File: src/rtl/lc3b_types.sv
// Shared LC-3b datapath types, extended with the set-associative cache line store
// geometry, its storage typedefs and the invalidate-sweep state encoding.
package lc3b_types;

    localparam int C_WAYS       = 2;
    localparam int C_SETS       = 8;
    localparam int C_LINE_WIDTH = 128;
    localparam int C_TAG_WIDTH  = 9;

    typedef logic [$clog2(C_WAYS)-1:0]   lc3b_c_way;
    typedef logic [C_TAG_WIDTH-1:0]      lc3b_c_tag;
    typedef logic [C_LINE_WIDTH-1:0]     lc3b_c_line;
    typedef logic [C_LINE_WIDTH/8-1:0]   lc3b_c_mask;

    typedef enum logic {
        IDLE  = 1'b0,
        SWEEP = 1'b1
    } lc3b_c_sweep_state;

endpackage

File: src/rtl/plru_tree.sv
// Combinational tree pseudo-LRU: walks the node bits of one set to produce the
// replacement way, and the node bits after touching a given way.
module plru_tree #(
    parameter int WAYS  = 2,
    parameter int WAY_W = $clog2(WAYS)
) (
    input  logic [WAYS-2:0]  node_bits,
    input  logic [WAY_W-1:0] touch_way,
    output logic [WAYS-2:0]  new_bits,
    output logic [WAY_W-1:0] victim_way
);

    // Heap-ordered nodes: children of node n are 2n+1 (lower half) and 2n+2 (upper half).
    localparam int NODE_W = (WAYS > 2) ? $clog2(WAYS - 1) : 1;

    always_comb begin : touch_walk
        logic [NODE_W-1:0] node;
        logic              dir;
        // NOTE: every variable assigned in always_comb gets a value up front so no
        // path can leave it unassigned and infer a latch.
        new_bits = node_bits;
        node     = '0;
        dir      = 1'b0;
        for (int l = 0; l < WAY_W; l++) begin
            dir            = touch_way[WAY_W-1-l];
            new_bits[node] = ~dir;
            node           = NODE_W'((int'(node) << 1) + 1 + int'(dir));
        end
    end

    always_comb begin : victim_walk
        logic [NODE_W-1:0] node;
        logic              dir;
        victim_way = '0;
        node       = '0;
        dir        = 1'b0;
        for (int l = 0; l < WAY_W; l++) begin
            dir                   = node_bits[node];
            victim_way[WAY_W-1-l] = dir;
            node                  = NODE_W'((int'(node) << 1) + 1 + int'(dir));
        end
    end

endmodule

File: src/rtl/cache_way_array.sv
// N-way set-associative line store: per-way data/tag/valid/dirty, per-set tree
// pLRU, combinational lookup and victim choice, plus an invalidate-all sweep.
module cache_way_array
    import lc3b_types::*;
#(
    parameter int WAYS        = C_WAYS,
    parameter int SETS        = C_SETS,
    parameter int LINE_WIDTH  = C_LINE_WIDTH,
    parameter int TAG_WIDTH   = C_TAG_WIDTH,
    parameter int INDEX_WIDTH = $clog2(SETS)
) (
    input  logic                      clk,
    input  logic                      reset_n,
    input  logic [INDEX_WIDTH-1:0]    index,
    input  logic [TAG_WIDTH-1:0]      tag_in,
    output logic                      hit,
    output logic [$clog2(WAYS)-1:0]   hit_way,
    output logic [LINE_WIDTH-1:0]     rdata,
    output logic [$clog2(WAYS)-1:0]   victim_way,
    output logic                      victim_valid,
    output logic                      victim_dirty,
    output logic [TAG_WIDTH-1:0]      victim_tag,
    input  logic                      access,
    input  logic                      write,
    input  logic [$clog2(WAYS)-1:0]   write_way,
    input  logic [LINE_WIDTH/8-1:0]   wmask,
    input  logic [LINE_WIDTH-1:0]     wdata,
    input  logic                      fill,
    input  logic                      set_dirty,
    input  logic                      inv_start,
    output logic                      busy,
    output logic                      inv_done
);

    localparam int WAY_W = $clog2(WAYS);
    localparam int BYTES = LINE_WIDTH / 8;

    logic [LINE_WIDTH-1:0] data_mem [WAYS][SETS];
    logic [TAG_WIDTH-1:0]  tag_mem  [WAYS][SETS];
    logic [WAYS-1:0]       valid_q  [SETS];
    logic [WAYS-1:0]       dirty_q  [SETS];
    logic [WAYS-2:0]       lru_q    [SETS];

    lc3b_c_sweep_state      state_q, state_d;
    logic [INDEX_WIDTH-1:0] sweep_cnt;
    logic                   last_set;

    logic [WAYS-1:0]  match, set_valid;
    logic             any_invalid;
    logic [WAY_W-1:0] match_way, invalid_way, plru_victim, touch_way;
    logic [WAYS-2:0]  lru_touched;
    logic [WAYS-2:0]  unused_victim_bits;
    logic [WAY_W-1:0] unused_touch_victim;
    logic             wr_en, acc_en;

    assign busy     = (state_q == SWEEP);
    assign last_set = (sweep_cnt == INDEX_WIDTH'(SETS - 1));
    assign inv_done = busy && last_set;
    assign wr_en    = write && !busy;
    assign acc_en   = access && hit && !write;

    // Descending scan so the lowest matching / lowest invalid way wins.
    always_comb begin
        set_valid   = valid_q[index];
        match       = '0;
        match_way   = '0;
        invalid_way = '0;
        for (int w = WAYS - 1; w >= 0; w--) begin
            match[w] = set_valid[w] && (tag_mem[w][index] == tag_in);
            if (match[w])
                match_way = WAY_W'(w);
            if (!set_valid[w])
                invalid_way = WAY_W'(w);
        end
    end

    assign any_invalid  = ~&set_valid;
    assign hit          = !busy && (|match);
    assign hit_way      = match_way;
    assign victim_way   = any_invalid ? invalid_way : plru_victim;
    assign victim_valid = set_valid[victim_way];
    assign victim_dirty = dirty_q[index][victim_way];
    assign victim_tag   = tag_mem[victim_way][index];
    assign rdata        = hit ? data_mem[match_way][index] : data_mem[victim_way][index];

    assign touch_way = wr_en ? write_way : match_way;

    plru_tree #(.WAYS(WAYS), .WAY_W(WAY_W)) u_touch (
        .node_bits  (lru_q[index]),
        .touch_way  (touch_way),
        .new_bits   (lru_touched),
        .victim_way (unused_touch_victim)
    );

    plru_tree #(.WAYS(WAYS), .WAY_W(WAY_W)) u_victim (
        .node_bits  (lru_q[index]),
        .touch_way  (touch_way),
        .new_bits   (unused_victim_bits),
        .victim_way (plru_victim)
    );

    always_comb begin
        state_d = state_q;
        case (state_q)
            IDLE:    if (inv_start) state_d = SWEEP;
            SWEEP:   if (last_set)  state_d = IDLE;
            default: state_d = IDLE;
        endcase
    end

    // NOTE: state registers use non-blocking assignment so every flop samples
    // pre-edge values regardless of block ordering.
    always_ff @(posedge clk or negedge reset_n) begin
        if (!reset_n) begin
            state_q   <= IDLE;
            sweep_cnt <= '0;
            for (int s = 0; s < SETS; s++) begin
                valid_q[s] <= '0;
                dirty_q[s] <= '0;
                lru_q[s]   <= '0;
            end
        end else begin
            state_q <= state_d;
            if (busy) begin
                valid_q[sweep_cnt] <= '0;
                dirty_q[sweep_cnt] <= '0;
                lru_q[sweep_cnt]   <= '0;
                sweep_cnt          <= last_set ? '0 : sweep_cnt + 1'b1;
            end else begin
                sweep_cnt <= '0;
                if (wr_en) begin
                    if (fill) begin
                        valid_q[index][write_way] <= 1'b1;
                        dirty_q[index][write_way] <= set_dirty;
                    end else if (set_dirty) begin
                        dirty_q[index][write_way] <= 1'b1;
                    end
                    lru_q[index] <= lru_touched;
                end else if (acc_en) begin
                    lru_q[index] <= lru_touched;
                end
            end
        end
    end

    // NOTE: line and tag storage carry no reset; valid bits gate their use, and
    // leaving them unreset lets them map onto plain RAM.
    always_ff @(posedge clk) begin
        if (wr_en) begin
            for (int b = 0; b < BYTES; b++) begin
                if (wmask[b])
                    data_mem[write_way][index][b*8 +: 8] <= wdata[b*8 +: 8];
            end
            if (fill)
                tag_mem[write_way][index] <= tag_in;
        end
    end

endmodule

File: config.mk
export PLATFORM = ihp-sg13g2
export DESIGN_NAME = cache_way_array
export DESIGN_NICKNAME = d
export VERILOG_FILES = /design/src/rtl/lc3b_types.sv /design/src/rtl/plru_tree.sv /design/src/rtl/cache_way_array.sv
export SDC_FILE = /design/constraint.sdc
export NUM_CORES = 2
export LEC_CHECK = 0
export ABC_CLOCK_PERIOD_IN_PS = 4300
export BUFFER_PORTS_ARGS = -buffer_cell sg13g2_buf_2
export CAP_MARGIN = 5
export CORE_MARGIN = 20
export CORE_UTILIZATION = 45
export CTS_BUF_LIST = sg13g2_buf_16
export CTS_CLUSTER_DIAMETER = 40
export DETAILED_ROUTE_END_ITERATION = 7
export GPL_TIMING_DRIVEN = 0
export PLACE_DENSITY_LB_ADDON = 0.08
export SYNTH_ARGS = -nofsm -noshare
export SYNTH_HDL_FRONTEND = slang
export SYNTH_SLANG_ARGS = --single-unit
File: constraint.sdc
create_clock -name clk -period 4.3 [get_ports clk]
set_clock_uncertainty 0.15 [all_clocks]
set_input_delay 0.86 -clock clk [delete_from_list [all_inputs] [get_ports clk]]
set_output_delay 0.86 -clock clk [all_outputs]
set_load 0.1 [all_outputs]
**After elaboration in Yosys (flattened, before gate mapping)**

Memory sizes are Yosys's and may differ from the RTL's.
Cells that the tools add are included.

- Register bits: 44
- Bits in latches: 0
- RAM bits: 2192
- ROM bits: 0
- Input bits: 164
- Output and inout bits: 144
- Logic and storage cells: 30937
- Memories: 2

- Add/subtract/negate cells: 1
- Multipliers: 0
- Div/mod/pow operators: 0
- $lt $le $gt $ge: 7
- Equal/unequal tests: 3
- Shifts and indexed selects: 0
- Muxes and demuxes: 15507
- Bitwise logic cells: 15371
- Reductions and logical operators: 20

Memory list:

| memory | words | bits a word | read ports | clocked after Yosys merged registers in | wr ports | line | RTL |
|---|---|---|---|---|---|---|---|
| data_mem | 2 | 1024 | 2 | 0 | 1 | cache_way_array.sv:38 | `logic [LINE_WIDTH-1:0] data_mem [WAYS][SETS];` |
| tag_mem | 2 | 72 | 3 | 0 | 1 | cache_way_array.sv:39 | `logic [TAG_WIDTH-1:0] tag_mem [WAYS][SETS];` |

Operators by type and width:

| kind | number |
|---|---|
| $mux 1024 | 16 |
| $mux 1 | 15411 |
| $or 1x1->1 | 15360 |
| $demux 128 s3 | 16 |
| $bmux 128 s3 | 2 |
| $mux 128 | 6 |
| $mux 72 | 2 |
| $mux 16 | 8 |
| $mux 120 | 1 |
| $mux 112 | 1 |
| $mux 104 | 1 |
| $mux 96 | 1 |
| $mux 88 | 1 |
| $bmux 9 s3 | 3 |
| $mux 80 | 1 |
| $mux 64 | 1 |
| $mux 9 | 7 |
| $mux 56 | 1 |
| $mux 48 | 1 |
| $mux 40 | 1 |
| $and 16x16->16 | 2 |
| $mux 32 | 1 |
| $mux 8 | 4 |
| $or 16x16->16 | 2 |
| 30 further kinds | 59 |

**Longest topological paths before layout**

- Depth after elaboration: 21
- Mapped depth: 16

**Cells and area by module**

A second synthesis with hierarchy kept.

- Cell total of the unflattened synthesis: 7733
- Area, all modules: 185625.9 um^2

By module, submodules not included:

| module | instances | cells an instance | area each (um^2) | seq. area each (um^2) |
|---|---|---|---|---|
| cache_way_array | 1 | 7729 | 185596.8 | 109539.0 |
| plru_tree | 2 | 2 | 14.5 | 0.0 |

**Worst setup path before layout**

No wires, ideal clock.

- Kind: input -> output
- Start point: input index[1]
- End point: output victim_tag[5]
- Data arrival time: 2.898 ns
- Path slack: 0.392 ns
- Stages on the path: 12
- Buffers on the path: 6
- Cells stage by stage: buf_8 buf_8 nand2b_1 buf_4 nor2_1 buf_2 a22oi_1 and4_1 a21oi_1 buf_2 buf_1 o21ai_1

- Longest elaborated chain between the ends: 11
- Elaborated cells between the ends (all ways): 15
- Those cells by class: mux: 12; bitwise: 1; reduce/logical: 1; memory: 1

RTL lines:

| what | line | RTL |
|---|---|---|
| start, declared | cache_way_array.sv:14 | `input logic [INDEX_WIDTH-1:0] index,` |
| $not 3->4 (*) | n/a |  |
| $bmux 2 s3 | n/a |  |
| $mux 2 (2 in a row) | n/a |  |
| $mux 1 (2 in a row) | n/a |  |
| $mux 1 (*) | n/a |  |
| via victim_way | cache_way_array.sv:19 | `output logic [$clog2(WAYS)-1:0] victim_way,` |
| $mem_v2 2x72 (*) | n/a |  |
| $bmux 9 s3 (*) | n/a |  |
| $mux 9 (*) (2 in a row) | n/a |  |
| end, declared | cache_way_array.sv:22 | `output logic [TAG_WIDTH-1:0] victim_tag,` |

The timed path passes the listed nets; every way through them passes the cells marked *. The select of a mux whose other input is x is not followed.

**Final worst setup path**

- Start point: input index[0]
- End point: output rdata[12]

- Longest elaborated chain between the ends: 13
- Elaborated cells between the ends (all ways): 33
- Those cells by class: eq/ne: 2; mux: 24; bitwise: 1; reduce/logical: 5; memory: 1

RTL lines:

| what | line | RTL |
|---|---|---|
| $not 3->4 (*) | n/a |  |
| $bmux 9 s3 | n/a |  |
| $mux 9 (2 in a row) | n/a |  |
| $eq 9x9->1 | n/a |  |
| $logic_and 1x1->1 | n/a |  |
| $mux 1 (2 in a row) | n/a |  |
| $mem_v2 2x1024 | n/a |  |
| $bmux 128 s3 | n/a |  |
| $mux 128 (2 in a row) | n/a |  |
| $mux 128 (*) | n/a |  |
| end, declared | cache_way_array.sv:18 | `output logic [LINE_WIDTH-1:0] rdata,` |

Every way passes the cells marked *; elsewhere a longest branch is shown, timed or not. The select of a mux whose other input is x is not followed.

==> impl_metrics.tcl <==
set metrics [dict create \
    die-height_um 677 \
    timing.final.setup_violations 7 \
    post_dp_cell_area_um2 203000 \
    timing.hold.worst.class "register to register" \
    rsz0062_at_grt "true" \
    route.detailed.drc 0 \
    timing.final.max_slew_violations 0 \
    syn_area_um2 182000 \
    max_slew_margin_pct 65.5 \
    end_kind "output port" \
    timing.max_cap.violations 0 \
    clock.fmax_ghz 0.231 \
    maximum_number_of_pins_on_one_net_before_global_route_repair 17 \
    critPathMaxFanout 8 \
    clock_latency_ns 0.49 \
    syn-mean-instance-area_um2 24.0 \
    via_per_inst 6.73 \
    pin_count 308 \
    worst_ep_required_time_ns 3.29 \
    number_of_global_route_vias_before_repair 76400 \
    vdd_drop_max_uv 5820 \
    grt.total_usage_pct 17.8 \
    synth_sequential_area_ratio_pct 60.1 \
    detail_route.wirelength_um 652000 \
    commonest_cells_after_routing_fill_and_taps_aside "mux2_1 (2358), dfrbpq_1 (2236), tiehi (2192)" \
    ctsLongestPathBuffers 4 \
    pins_over_their_fanout_limit 7 \
    mostFrequentLayoutCell "mux2_1" \
    clkSinkCount 2236 \
    timing_worst_setup_path_type "primary input to output port" \
    syn_inst 7602 \
    finalWorstSetupSlack_ns -0.0322 \
    area_growth_pct 32.9 \
    layout.cell_area.non_filler_um2 242000 \
    cts.htree.levels 7 \
    layout.area.seq_um2 110000 \
    cts_buffers 630 \
    yosys_warnings 1 \
    ys.flop_type "dfrbpq_1" \
    die-area_um2 458000 \
    initial_antenna_violation_count 64 \
    grt_first_pass_wirelength_um 839000 \
    timing.critical_path.from_type "primary input" \
    ctsHoldBuffers 0 \
    sequentialPowerShare_pct 46.9 \
    cts_tree "done" \
    global_placer_s_final_weighted_congestion 0.493 \
    power_per_cell_area_nw_per_um2 310 \
    total_power_mw 75.1 \
    setup-tns-final_ns -0.130 \
    power.share.combinational_pct 9.9 \
    netSwitchingFraction_pct 19.5 \
    finalHoldViolations 0 \
    power.net_switching_mw 14.6 \
    antenna_viol_nets_final 0 \
    chipWidth_um 677 \
    clock_tree.root_cell "buf_16" \
    filler_cell_count 19100 \
    fp.coreArea_um2 401000 \
    io_buffer_count 165 \
    firstDrtPassIters 5 \
    r2r_setup_slack_ns 0.88 \
    clock_power_share_pct 43.2 \
    failed_checks "max-fanout violations, negative setup slack" \
    static-leakage-power_nw 12000 \
    routed-via-count 77900 \
    floorplan.tapcells 0 \
    yosys.cell_types.count 38 \
    cp.arrival_ns 3.32 \
    drt_first_iter_violations 7800 \
    multi_input_area_um2 64800 \
    cts.clk_slew.worst_paths_ns 0.02 \
    placement_rows 167 \
    cellInternalPower_mw 60.4 \
    post-route-min-period_ns 4.33 \
    final_core_util_pct 60.4 \
    final_nets 11400 \
    metal2_wirelength_um 283000 \
    fin_worst_hold_slack_ns 0.142 \
    metal4_wire_len_um 60900 \
    overflow_after_grt 0 \
    routed-wl-metal3_um 301000 \
    outcome "finished with violations" \
    post-dp-hpwl_um 484000 \
    post-route-period-util_pct 101 \
    tightestPinTransition_ns 0.864 \
    initial_utilization_pct 45.4 \
    yosys_register_bits 2236 \
    final_layout_size_suffix_gt1_share_pct 14.2 \
    avgRoutedWirePerCell_um 56.3 \
]
-- metrics by stage --
step | cells | setup WS [ns]
final | 11600 | -0.0322
after global routing | 11600 | -0.180
after CTS | 11500 | -0.0127
after detailed placement | 10400 | -2.29
after global placement | 9958 | -1.18
after floorplan | 9793 | 0.392
-- path summary, 6_finish.rpt --
path | endpoint | start | depth (start not counted)
hold reg to reg | dirty_q[13] | dirty_q[13] | 2
setup / recovery | rdata[12] | index[0] | 21
setup reg to reg | data_mem[1][131] | busy | 12
max in group asynchronous | valid_q[8] | reset_n | 4
hold / removal | dirty_q[13] | dirty_q[13] | 2
min in group asynchronous | lru_q[5] | reset_n | 2
-- power by group through the flow --
stage	logic (mW)	clock network [mW]	registers, mW
after floorplan	4.63	0	34.9
final	7.41	32.5	35.2
after CTS	6.95	32.2	35.1
after global placement	6.17	0	35.2
after global routing	7.82	33.2	35.4
after detailed placement	6.47	0	35.3
-- kinds of logic after synthesis --
group,count (synthesis),synth area share (%)
DFF,2236,60.1
xor gates and xnor gates,16,0.127
muxes,2447,24.5
other,1,0.00398
and+or+nand+nor,775,3.79
buffers and inverters,964,4.52
AOI/OAI and AO/OA,1163,6.94
-- registers in the layout (all words and copies together), names as in the netlist --
signal	flops
valid_q	16
tag_mem	144
dirty_q	16
busy	1
lru_q	8
data_mem	2048
sweep_cnt	3
-- cells in the mapped netlist, types with 11 or more instances --
master | n | area share (%)
inv_1 | 18 | 0.054
buf_1 | 718 | 2.9
nand4_1 | 229 | 1.4
a221oi_1 | 40 | 0.32
nand2b_1 | 56 | 0.28
a21o_1 | 26 | 0.18
o21ai_1 | 69 | 0.34
a21oi_1 | 28 | 0.14
and2_1 | 16 | 0.080
nor2_1 | 317 | 1.3
buf_16 | 16 | 0.40
nand3_1 | 24 | 0.12
buf_2 | 186 | 0.93
buf_8 | 15 | 0.19
buf_4 | 11 | 0.088
mux4_1 | 18 | 0.38
nand2_1 | 58 | 0.23
nor3_1 | 11 | 0.055
mux2_1 | 2429 | 24
a22oi_1 | 998 | 5.9
and3_1 | 13 | 0.091
nor2b_1 | 24 | 0.12
dfrbpq_1 | 2236 | 60
-- worst max-delay path, stage by stage --
cell	delay, ns
buf_4	0.10
buf_16	0.09
buf_16	0.07
buf_16	0.07
buf_16	0.06
buf_16	0.07
buf_8	0.08
buf_8	0.12
a22oi_1	0.09
buf_4	0.11
a221oi_1	0.19
nand3_1	0.16
or4_1	0.23
a21o_2	0.20
buf_16	0.10
buf_1	0.08
buf_8	0.09
buf_16	0.08
buf_16	0.09
mux2_2	0.24
buf_16	0.13
-- area by class of cell --
type | instances | area share [%]
Tie cell | 2192 | 6.56
Sequential cell | 2236 | 45.2
Multi-Input combinational cell | 4401 | 26.7
Antenna cell | 31 | 0.0696
Clock buffer | 674 | 12.6
Inverter | 18 | 0.0419
Clock inverter | 287 | 0.923
Buffer | 942 | 3.57
Timing Repair Buffer | 787 | 4.30
-- per-layer routing --
metal / vias to the layer above / track usage [%] / part of all wire [%]
Metal5: - / 0.567 / 1.1
Metal4: 315 / 3.48 / 9.3
Metal3: 4149 / 30.0 / 46
Metal2: 38200 / 37.8 / 43
Metal1: 35200 / - / -
-- what timing repair did --
action / 4_1_cts / 5_1_grt
endpoints found under the hold margin: 0 / 0
endpoints found under the setup margin: 144 / 134
resized for setup: 622 / 245
setup buffers: 145 / 27
pin swaps: 25 / 19
Power figures use the tool's default switching activity.
